==> src/rtl/i2c_pkg.sv <==
// Shared I2C datapath definitions: FSM state encoding and ACK-slot levels.
package i2c_pkg;

   typedef enum logic [1:0] {
      ST_IDLE = 2'd0,
      ST_DATA = 2'd1,
      ST_ACK  = 2'd2,
      ST_DONE = 2'd3
   } state_e;

   localparam logic I2C_ACK  = 1'b0;
   localparam logic I2C_NACK = 1'b1;

endpackage

==> src/rtl/i2c_down_counter.sv <==
// Loadable saturating down counter with a registered zero flag.
module i2c_down_counter #(
   parameter int unsigned   W       = 4,
   parameter logic [W-1:0]  RST_VAL = '0
) (
   input  logic         clk,
   input  logic         rst_n,
   input  logic         load,
   input  logic [W-1:0] load_val,
   input  logic         dec,
   output logic [W-1:0] cnt,
   output logic         is_zero
);

   logic [W-1:0] cnt_q, cnt_d;
   logic         is_zero_q, is_zero_d;

   // Load has priority; a decrement at zero holds rather than wrapping.
   always_comb begin
      cnt_d = cnt_q;
      if (load) begin
         cnt_d = load_val;
      end else if (dec && (cnt_q != '0)) begin
         cnt_d = cnt_q - W'(1);
      end
      is_zero_d = (cnt_d == '0);
   end

   // Counter and zero-flag registers.
   always_ff @(posedge clk or negedge rst_n) begin
      if (!rst_n) begin
         cnt_q     <= RST_VAL;
         is_zero_q <= (RST_VAL == '0);
      end else begin
         cnt_q     <= cnt_d;
         is_zero_q <= is_zero_d;
      end
   end

   assign cnt     = cnt_q;
   assign is_zero = is_zero_q;

endmodule

==> src/rtl/i2c_xfer_counter.sv <==
// I2C master bit/byte sequencer: data bit index, ACK slot, bytes remaining.
module i2c_xfer_counter
   import i2c_pkg::*;
#(
   parameter int unsigned DATA_BITS    = 8,
   parameter int unsigned LEN_W        = 4,
   parameter int unsigned STOP_ON_NACK = 1,
   localparam int unsigned IDX_W       = $clog2(DATA_BITS)
) (
   input  logic             clk,
   input  logic             rst_n,
   input  logic             load,
   input  logic [LEN_W-1:0] len,
   input  logic             bit_tick,
   input  logic             ack_in,
   input  logic             abort,
   output logic             busy,
   output logic [IDX_W-1:0] bit_idx,
   output logic             ack_phase,
   output logic [LEN_W-1:0] bytes_left,
   output logic             byte_done,
   output logic             xfer_done,
   output logic             nack
);

   localparam logic [IDX_W-1:0] IDX_MAX = IDX_W'(DATA_BITS - 1);

   state_e state_q, state_d;
   logic   busy_q, busy_d;
   logic   ack_phase_q, ack_phase_d;
   logic   byte_done_q, byte_done_d;
   logic   xfer_done_q, xfer_done_d;
   logic   nack_q, nack_d;

   logic   bit_load, bit_dec, bit_zero;
   logic   byte_load, byte_dec, bytes_zero;
   logic   last_byte, nack_seen;

   i2c_down_counter #(
      .W       (IDX_W),
      .RST_VAL (IDX_MAX)
   ) u_bit_cnt (
      .clk      (clk),
      .rst_n    (rst_n),
      .load     (bit_load),
      .load_val (IDX_MAX),
      .dec      (bit_dec),
      .cnt      (bit_idx),
      .is_zero  (bit_zero)
   );

   i2c_down_counter #(
      .W       (LEN_W),
      .RST_VAL ('0)
   ) u_byte_cnt (
      .clk      (clk),
      .rst_n    (rst_n),
      .load     (byte_load),
      .load_val (len),
      .dec      (byte_dec),
      .cnt      (bytes_left),
      .is_zero  (bytes_zero)
   );

   // An empty byte count in ACK cannot occur normally; treat it as last to stay safe.
   assign last_byte = (bytes_left == LEN_W'(1)) || bytes_zero;
   assign nack_seen = (ack_in == I2C_NACK);

   // Next-state, counter controls and registered-output next values.
   always_comb begin
      state_d     = state_q;
      bit_load    = 1'b0;
      bit_dec     = 1'b0;
      byte_load   = 1'b0;
      byte_dec    = 1'b0;
      byte_done_d = 1'b0;
      nack_d      = nack_q;

      unique case (state_q)
         ST_IDLE: begin
            if (load) begin
               nack_d = 1'b0;
               if (len != '0) begin
                  state_d   = ST_DATA;
                  bit_load  = 1'b1;
                  byte_load = 1'b1;
               end else begin
                  state_d = ST_DONE;
               end
            end
         end
         ST_DATA: begin
            if (abort) begin
               state_d  = ST_IDLE;
               bit_load = 1'b1;
            end else if (bit_tick) begin
               if (bit_zero) begin
                  state_d = ST_ACK;
               end else begin
                  bit_dec = 1'b1;
               end
            end
         end
         ST_ACK: begin
            if (abort) begin
               state_d  = ST_IDLE;
               bit_load = 1'b1;
            end else if (bit_tick) begin
               byte_done_d = 1'b1;
               byte_dec    = 1'b1;
               if (nack_seen) begin
                  nack_d = 1'b1;
               end
               if ((nack_seen && (STOP_ON_NACK != 0)) || last_byte) begin
                  state_d = ST_DONE;
               end else begin
                  state_d  = ST_DATA;
                  bit_load = 1'b1;
               end
            end
         end
         ST_DONE: begin
            state_d = ST_IDLE;
            if (abort) begin
               bit_load = 1'b1;
            end
         end
         default: begin
            state_d = ST_IDLE;
         end
      endcase

      busy_d      = (state_d == ST_DATA) || (state_d == ST_ACK);
      ack_phase_d = (state_d == ST_ACK);
      xfer_done_d = (state_d == ST_DONE);
   end

   // State and status registers.
   always_ff @(posedge clk or negedge rst_n) begin
      if (!rst_n) begin
         state_q     <= ST_IDLE;
         busy_q      <= 1'b0;
         ack_phase_q <= 1'b0;
         byte_done_q <= 1'b0;
         xfer_done_q <= 1'b0;
         nack_q      <= 1'b0;
      end else begin
         state_q     <= state_d;
         busy_q      <= busy_d;
         ack_phase_q <= ack_phase_d;
         byte_done_q <= byte_done_d;
         xfer_done_q <= xfer_done_d;
         nack_q      <= nack_d;
      end
   end

   assign busy      = busy_q;
   assign ack_phase = ack_phase_q;
   assign byte_done = byte_done_q;
   assign xfer_done = xfer_done_q;
   assign nack      = nack_q;

endmodule

==> config.mk <==
export PLATFORM = asap7
export DESIGN_NAME = i2c_xfer_counter
export DESIGN_NICKNAME = d
export VERILOG_FILES = /design/src/rtl/i2c_pkg.sv /design/src/rtl/i2c_down_counter.sv /design/src/rtl/i2c_xfer_counter.sv
export SDC_FILE = /design/constraint.sdc
export NUM_CORES = 1
export LEC_CHECK = 0
export BUFFER_PORTS_ARGS = -buffer_cell BUFx2_ASAP7_75t_R
export CAP_MARGIN = 5
export CELL_PAD_IN_SITES_DETAIL_PLACEMENT = 1
export CELL_PAD_IN_SITES_GLOBAL_PLACEMENT = 1
export CORE_ASPECT_RATIO = 0.5
export CORE_MARGIN = 0.75
export CORE_UTILIZATION = 38
export CORNER = WC
export DETAILED_ROUTE_END_ITERATION = 10
export PLACE_DENSITY_LB_ADDON = 0.1
export REMOVE_ABC_BUFFERS = 1
export SLEW_MARGIN = 40
export SYNTH_ARGS = -nofsm -noshare
export SYNTH_HDL_FRONTEND = slang
export SYNTH_HIERARCHICAL = 1
export SYNTH_MINIMUM_KEEP_SIZE = 0
export SYNTH_SLANG_ARGS = --single-unit
==> constraint.sdc <==
# times in ps, capacitances in fF
create_clock -name clk -period 380 [get_ports clk]
set_input_delay 19 -clock clk [delete_from_list [all_inputs] [get_ports clk]]
set_output_delay 19 -clock clk [all_outputs]
set_load 0.5 [all_outputs]
==> flow_metrics.tcl, run 1 <==
set metrics [dict create \
    path_clk_slew_ps 45 \
    pwr-share-seq_pct 29.8 \
    failed_checks "setup timing" \
    async_reset_ff_share_pct 100.0 \
    postSynthAreaPerCell_sq_um 0.1262 \
    crit_fanout 4 \
    htreeDepth 1 \
    crit_path_end_kind "register" \
    nets 200 \
    final_cell_mix "BUFx2 (57), INVx1 (24), TIEHIx1 (20)" \
    arrival_ps 458 \
    tritoncts "done" \
    fin_crit_ps 418.0 \
    fp.dieW_microns 10.09 \
    wl_m2_microns 121 \
    row_count 15 \
    wl_per_cell_microns 1.425 \
    worst_pin_slew_ps 115.5 \
    netlist_area_sq_um 14.01 \
    reg2reg_from "u_byte_cnt/cnt[0]" \
    overflow 0 \
    combPwrFrac_pct 56.9 \
    ys_top_cells_by_area "DFFASRHQNx1 (43%), INVx1 (7.5%), AND3x1 (4.4%)" \
    cts_sinks 16 \
    via_per_inst 5.511 \
    vias 1207 \
    cts_root_buf "BUFx2" \
    die_h_microns 5.794 \
    grt_pass1_wl_microns 508 \
    setup_tns_ps -126.9 \
    m3_length_microns 152 \
    ff2ff_setup_slack_ps -38 \
    layout_worst_path_cycle_share_pct 110.0 \
    peakVddDrop_mv 2.249 \
    internal_power_mw 0.1267 \
    power_density_nw_per_um2 9614 \
    synth-main-ff-cell "DFFASRHQNx1" \
    r2r_cells 9 \
    post-dp-hpwl_microns 234.7 \
    cap_violations 0 \
    n_antenna_cell 0 \
    start_util_pct 40.55 \
    crit_path_start_kind "register" \
    postRouteWirelength_microns 312 \
    wl_m4_microns 26 \
    drc 0 \
    fill_cells 289 \
    utilization_pct 58.90 \
    core_area_sq_um 34.55 \
    rr_endpoint "u_bit_cnt/is_zero" \
    netlist.area_leader.share_pct 43.29 \
    p_leak_nw 215.1 \
    p_clk_share_pct 13.3 \
    ant_nets 0 \
    status "finished with violations" \
    crit_type "register to register" \
    synthCells 111 \
    grt_max_degree 16 \
    fmax_mhz 2392 \
    final_common_cell "BUFx2" \
    firstDrtPassIters 2 \
    final.setup_skew_ps 5.206 \
    hold_viol 0 \
    grt_use_total_pct 6.873 \
    grt_pass1_vias 1187 \
    ys_seq_elements 16 \
    switchingPower_mw 0.06879 \
    area_delta_synth_final_pct 45.27 \
    hp-start "len[0]" \
    numCtsBuffers 3 \
    layout_setup_ws_ps -38.01 \
    setup_viol_count_final 6 \
    hold_path_end "u_byte_cnt/cnt[0]" \
    report.final.slew_viol_count 0 \
    p_sw_share_pct 35.16 \
    synth.distinct_cells 29 \
    synth_seq_area_share_pct 43.29 \
    grt_setup_unrepaired "true" \
    drt_iter0_drc 23 \
    io_pins 22 \
    yosysWarnings 34 \
    port_buffers 21 \
    clkLatencyLatePin_ps 65 \
    clock_path_buffers 2 \
    yosysTopAreaCell "DFFASRHQNx1" \
    die-area_sq_um 58.44 \
    gp_congestion 0.5245 \
    min_path_cells 4 \
    min_path_type "input port to register" \
    critPathRequiredTime_ps 420 \
    power_mw 0.1957 \
    maxSlewHeadroom_pct 63.92 \
    layout-drive-gt1-share_pct 49.74 \
]
-- layer usage --
| layer | track usage [%] | vias up | share of wire (%) |
|---|---|---|---|
| M4 | 2.401 | 15 | 8.3 |
| M3 | 14.71 | 64 | 49 |
| M1 | - | 485 | - |
| M7 | 0 | - | 0 |
| M6 | 0 | 0 | 0 |
| M5 | 2.176 | 0 | 3.5 |
| M2 | 14.12 | 643 | 39 |
-- sequential cells by signal (all words and copies together), names as in the netlist --
register,cells
ack_phase,1
xfer_done,1
u_bit_cnt/cnt,3
u_bit_cnt/is_zero,1
state_q,2
u_byte_cnt/cnt,4
busy,1
u_byte_cnt/is_zero,1
nack,1
byte_done,1
-- power by group through the flow --
stage	Combinational, mW	Sequential (mW)	Clock (mW)
final	0.111	0.0583	0.0260
after global routing	0.119	0.0591	0.0274
after CTS	0.106	0.0583	0.0264
after detailed placement	0.0967	0.0605	0
after global placement	0.0955	0.0602	0
after floorplan	0.0551	0.0622	0
-- cell type report --
class | instances | area, sq um | share of cell area [%]
repair buffers | 61 | 4.607 | 22.64
inverters | 31 | 1.502 | 7.378
multi-input cells | 57 | 6.036 | 29.66
tie cells | 20 | 0.8748 | 4.298
well taps | 30 | 0.8748 | 4.298
clock buffers | 4 | 0.3937 | 1.934
flip-flops and latches | 16 | 6.065 | 29.80
-- synthesized netlist by cell type, drive strengths merged, types with 4 or more instances --
library cell and n:
DFFASRHQN 16, AO21 5, BUF 4, AND2 5, OA211 4, NAND2 6, AND3 7, NOR2 6
INV 31
-- what timing repair did --
item                       CTS  global route
pin swaps                   12             8
setup buffers                6             6
hold endpoints to repair    18             0
resized for setup            4             1
hold buffers                 7             0
setup endpoints to repair    9             8
-- per-stage QoR --
stage	area, sq um	cells	hold slack [ps]	setup slack (ps)
after floorplan	14.36	124	-23.84	-54.36
after global placement	18.47	198	42.33	-27.72
after detailed placement	18.47	198	43.85	-40.00
after CTS	19.92	214	4.341	-33.80
after global routing	20.35	219	7.760	-48.20
final	20.35	219	6.239	-38.01
-- cell families after synthesis --
group           share of synthesized area (%)
flops                                   43.29
buf+inv                                 13.53
xor+xnor                                1.249
other cells                            0.9365
compound gates                          17.17
simple gates                            23.83
-- how the worst max path moves through the flow --
| stage | slack, ps | endpoint | from | depth (start not counted) |
|---|---|---|---|---|
| final | -38 | u_bit_cnt/is_zero | u_byte_cnt/cnt[0] | 9 |
| after global routing | -48 | u_bit_cnt/is_zero | u_byte_cnt/cnt[0] | 9 |
| after CTS | -34 | u_bit_cnt/is_zero | u_byte_cnt/cnt[0] | 9 |
| after detailed placement | -40 | u_bit_cnt/is_zero | u_byte_cnt/cnt[0] | 9 |
| after global placement | -28 | u_bit_cnt/is_zero | u_byte_cnt/cnt[0] | 9 |
| after floorplan | -54 | u_bit_cnt/is_zero | u_byte_cnt/cnt[0] | 9 |
-- worst max-delay path, cell delays in order (launching register included) --
cell         delay (ps)
DFFASRHQNx1         101
INVx1                27
INVx1                16
OR4x1                51
AND3x1               32
OA21x2               37
OR2x2                38
INVx2                16
OA211x2              42
OA22x2               33
No activity file was read; power rests on OpenSTA's default activity.
==> inputs of run 2 (changes only) <==
Settings changed: CORE_MARGIN 0.75 to default, CORE_UTILIZATION 38 to 40, CTS_BUF_LIST from default to BUFx2_ASAP7_75t_R.
==> run 2 against run 1 <==
The flow still finishes with violations (setup timing). Via count decreased by 6.0%. Global-route usage shrank 0.69 points. Register-to-register slack better by 4 ps. Non-clock buffer count shrank 7. Clock skew is 0.14 ps higher. Largest power group unchanged. Highest routed layer unchanged.
==> flow_metrics.tcl, run 2 (same netlist as run 1, synthesis figures left out) <==
set metrics [dict create \
    status "finished with violations" \
    failed_checks "setup timing" \
    ff2ff_setup_slack_ps -34 \
    port_buffers 21 \
    fmax_mhz 2415 \
    final_cell_mix "BUFx2 (50), INVx1 (23), TIEHIx1 (20)" \
    final_common_cell "BUFx2" \
    rr_endpoint "u_bit_cnt/is_zero" \
    grt-busiest-layer "M3" \
    fill_cells 293 \
    io_pins 22 \
    clock_path_buffers 2 \
    largest_reg_flops 4 \
    layout_worst_path_cycle_share_pct 108.9 \
    worst_pin_slew_ps 84.66 \
    cp.depth 9 \
    via_per_inst 5.374 \
    grt_use_m2_pct 12.93 \
    clkLatencyLatePin_ps 64 \
    ant_nets 0 \
    m3_usage_pct 13.34 \
    grt_pass1_wl_microns 497 \
    crit_path_start_kind "register" \
    critPathLaunch "u_byte_cnt/cnt[0]" \
    final.setup_skew_ps 5.350 \
    vias 1134 \
    grt_setup_unrepaired "true" \
    r2r_cells 9 \
    fin_crit_ps 414.0 \
    m4_usage_pct 2.366 \
    area_delta_synth_final_pct 41.42 \
    drt_iter0_drc 17 \
    critPathRequiredTime_ps 419 \
    row_count 15 \
    drc 0 \
    start_util_pct 41.60 \
    cpMostUsedCell "INVx1" \
    post-dp-hpwl_microns 223.9 \
    n_antenna_cell 0 \
    cp_top_family "simple AND/OR/NAND/NOR gates" \
    hold_viol 0 \
    cap_violations 0 \
    grt_use_total_pct 6.187 \
    cts_sinks 16 \
    postRouteWirelength_microns 295 \
    crit_path_end_kind "register" \
    crit_end "u_bit_cnt/is_zero" \
    cp_cell_sequence "INVx1, INVx1, OR4x1, AND3x1, OA21x2, OR2x2, INVx2, OA211x2, OA22x2" \
    peakVddDrop_mv 2.110 \
    utilization_pct 58.83 \
    crit_fanout 4 \
    fp.dieW_microns 10.37 \
    layout_setup_ws_ps -34.01 \
    die-area_sq_um 64.14 \
    place_area_sq_um 18.47 \
    setup_viol_count_final 5 \
    die_h_microns 6.185 \
    min_path_type "input port to register" \
    arrival_ps 453 \
    power_density_nw_per_um2 9303 \
    power_mw 0.1843 \
    reg2reg_from "u_byte_cnt/cnt[0]" \
    tritoncts "done" \
    core_area_sq_um 33.68 \
    setup_tns_ps -105.6 \
    multi_input_area_sq_um 6.036 \
    p_leak_nw 207.7 \
    numCtsBuffers 3 \
    grt_pass1_vias 1127 \
    overflow 0 \
    path_clk_slew_ps 42 \
    seq_area_sq_um 6.065 \
    report.final.slew_viol_count 0 \
    slowest_delay_ps 101 \
    nets 193 \
    path_buf_inv 3 \
    htreeDepth 1 \
    grt_max_degree 13 \
    firstDrtPassIters 4 \
    stdcell_area_sq_um 19.81 \
    maxSlewHeadroom_pct 73.54 \
    crit_type "register to register" \
    layout-drive-gt1-share_pct 48.07 \
    slowest_stage "DFFASRHQNx1" \
    wl_per_cell_microns 1.398 \
    cts_root_buf "BUFx2" \
    gp_congestion 0.5079 \
]
-- run 2: power by group --
group,switching [mW],leakage [nW],internal (mW)
Clock,0.0119,2.83,0.00638
Combinational,0.0467,170,0.0610
Sequential,0.00815,35.2,0.0500
Total,0.0668,208,0.117
-- run 2: cell type report --
type / count / share of cell area [%]
multi-input combinational: 57 / 30.46
timing repair buffer: 54 / 21.27
tap: 30 / 4.415
clock buffer: 3 / 1.104
sequential: 16 / 30.61
inverter: 31 / 7.726
tie: 20 / 4.415
-- run 2: layer usage --
layer	wire, microns	vias to the layer above
M1	-	470
M2	123	609
M3	144	44
M4	16	11
M5	9	0
M6	0	0
M7	0	-
-- run 2: tightest hold or removal path: cells and delay by family --
kind	cells	cell delay [ps]
buffers and inverters	3	49
AOI/OAI and AO/OA	1	29
-- run 2: how the worst min path moves through the flow --
stage,startpoint,cells past startpoint,to
floorplan,rst_n,0,u_bit_cnt/cnt[0]
global placement,rst_n,1,u_byte_cnt/cnt[3]
detailed placement,rst_n,1,u_byte_cnt/cnt[3]
CTS,len[0],4,u_byte_cnt/cnt[0]
global route,len[0],4,u_byte_cnt/cnt[0]
finish,len[0],4,u_byte_cnt/cnt[0]
-- run 2: what timing repair did --
item	in CTS	in global routing
endpoints found under the hold margin	18	0
pin swaps	10	5
hold buffers	6	0
gates cloned	0	0
endpoints found under the setup margin	7	9
resized for setup	3	6
setup buffers	3	3
-- run 2: stage by stage --
| stage | std cells | hold slack [ps] | worst slack (ps) |
|---|---|---|---|
| floorplan | 124 | -23.84 | -54.36 |
| global placement | 196 | 41.60 | -28.02 |
| detailed placement | 196 | 43.18 | -32.76 |
| CTS | 208 | 4.650 | -32.06 |
| global route | 211 | 3.945 | -43.27 |
| finish | 211 | 5.600 | -34.01 |
==> inputs of run 3 (changes only) <==
Settings changed: REMOVE_ABC_BUFFERS 1 to default.
==> run 3 against run 2 <==
Global-route usage decreased by 0.13 points. Maximum frequency decreased by 1.8%. Die area unchanged. Sequential power about the same. Critical path depth unchanged. Design area decreased by 1.0%. Worst hold slack improved by 0.81 ps. Largest cell class unchanged. Sequential share of layout area increased by 0.32 points. The flow still finishes with violations (setup timing). Register-to-register slack got worse by 7 ps. Power decreased by 2.1%. Clock skew increased by 0.47 ps.
==> flow_metrics.tcl, run 3 (same netlist as run 1, synthesis figures left out) <==
set metrics [dict create \
    overflow 0 \
    layout-drive-gt1-share_pct 47.19 \
    m3_usage_pct 12.05 \
    post-dp-hpwl_microns 222.1 \
    worst_pin_slew_ps 95.78 \
    gp_congestion 0.4940 \
    layout_setup_ws_ps -41.47 \
    report.final.slew_viol_count 0 \
    fin_crit_ps 421.5 \
    core_area_sq_um 33.68 \
    tritoncts "done" \
    vias 1115 \
    fill_cells 281 \
    fp.dieW_microns 10.37 \
    critPathRequiredTime_ps 416 \
    area_delta_synth_final_pct 39.96 \
    grt-busiest-layer "M2" \
    grt_pass1_vias 1112 \
    row_count 15 \
    via_per_inst 5.361 \
    r2r_cells 9 \
    setup_tns_ps -126.5 \
    power_density_nw_per_um2 9200 \
    slowest_stage "DFFASRHQNx1" \
    clock_path_buffers 2 \
    p_clk_share_pct 10.0 \
    cp_cell_sequence "INVx1, INVx1, OR4x1, AND3x1, OA21x2, OR2x2, INVx2, OA211x2, OA22x2" \
    min_path_type "input port to register" \
    start_util_pct 41.60 \
    nets 190 \
    m4_usage_pct 2.242 \
    grt_use_m2_pct 13.36 \
    failed_checks "setup timing" \
    crit_type "register to register" \
    min_path_cells 4 \
    p_leak_nw 206.6 \
    ant_nets 0 \
    largest_reg_flops 4 \
    die_h_microns 6.185 \
    p_sw_share_pct 36.33 \
    fmax_mhz 2373 \
    power_mw 0.1804 \
    switchingPower_mw 0.06554 \
    place_area_sq_um 18.30 \
    port_buffers 21 \
    slowest_delay_ps 100 \
    final.setup_skew_ps 5.823 \
    final_common_cell "BUFx2" \
    htreeDepth 1 \
    drt_iter0_drc 23 \
    crit_fanout 4 \
    numCtsBuffers 3 \
    hold_viol 0 \
    final_cell_mix "BUFx2 (46), INVx1 (23), TIEHIx1 (20)" \
    stdcell_area_sq_um 19.61 \
    status "finished with violations" \
    grt_max_degree 14 \
    crit_path_start_kind "register" \
    grt_use_total_pct 6.058 \
    pwr-share-seq_pct 32.4 \
    clkLatencyLatePin_ps 64 \
    setup_viol_count_final 5 \
    wl_per_cell_microns 1.394 \
    die-area_sq_um 64.14 \
    combPwrFrac_pct 57.6 \
    cpMostUsedCell "INVx1" \
    io_pins 22 \
    internal_power_mw 0.1147 \
    crit_path_end_kind "register" \
    cap_violations 0 \
    cts_root_buf "BUFx2" \
    layout_worst_path_cycle_share_pct 110.9 \
    firstDrtPassIters 2 \
    peakVddDrop_mv 2.035 \
    maxSlewHeadroom_pct 70.07 \
    arrival_ps 457 \
    grt_setup_unrepaired "true" \
    n_antenna_cell 0 \
    postRouteWirelength_microns 290 \
    drc 0 \
    cts_sinks 16 \
    path_clk_slew_ps 43 \
    grt_pass1_wl_microns 485 \
]
run 3: cell types whose count changed in the layout (fill, tap and decap cells not counted), sizes merged:
cell / previous run / this run
BUF: 57 / 54
run 3: worst paths after layout:
path | from | endpoint | slack (ps)
min in group asynchronous | rst_n | u_bit_cnt/cnt[0] | 12
worst min register to register | nack | nack | 102
worst min-delay path | len[0] | u_byte_cnt/cnt[0] | 6
worst max register to register | u_byte_cnt/cnt[0] | u_bit_cnt/is_zero | -41
worst max-delay path | u_byte_cnt/cnt[0] | u_bit_cnt/is_zero | -41
max in group asynchronous | rst_n | u_byte_cnt/is_zero | 248
run 3: cell type report:
class,count,area [sq um],share of cell area [%]
Timing Repair Buffer,51,4.010,20.45
Tie cell,20,0.8748,4.461
Multi-Input combinational cell,57,6.036,30.78
Sequential cell,16,6.065,30.93
Tap cell,30,0.8748,4.461
Clock buffer,3,0.2187,1.115
Inverter,31,1.531,7.807
run 3: critical path, delay by kind of cell, from the launching register on:
kind | cells | cell delay [ps]
AOI/OAI and AO/OA | 3 | 113
buffers and inverters | 3 | 59
DFF | 1 | 100
and+or+nand+nor | 3 | 121
run 3: through the flow:
step | util [%] | std cells | hold slack (ps) | setup slack, ps
6_report | 58.23 | 208 | 6.409 | -41.47
5_1_grt | 58.23 | 208 | 5.198 | -53.93
4_1_cts | 57.36 | 207 | 6.871 | -36.40
3_5_place_dp | 54.33 | 194 | 42.04 | -29.11
3_3_place_gp | 54.33 | 194 | 40.76 | -23.56
2_1_floorplan | - | 128 | -23.84 | -47.49
run 3: timing repair:
item	CTS	global route
endpoints found under the hold margin	18	0
hold buffers	6	0
gates resized for setup	3	4
pin swaps	6	5
endpoints found under the setup margin	6	7
setup buffers	4	1
run 3: per-layer routing:
metal / vias to the layer above / wire length, microns
M1: 463 / -
M2: 600 / 129
M3: 39 / 132
M4: 13 / 17
M5: 0 / 11
M6: 0 / 0
M7: - / 0
run 3: power groups by stage:
stage / sequential [mW] / clock [mW] / combinational (mW)
CTS: 0.0586 / 0.0183 / 0.101
floorplan: 0.0606 / 0 / 0.0607
detailed placement: 0.0596 / 0 / 0.0959
global route: 0.0597 / 0.0191 / 0.110
global placement: 0.0593 / 0 / 0.0957
finish: 0.0584 / 0.0180 / 0.104
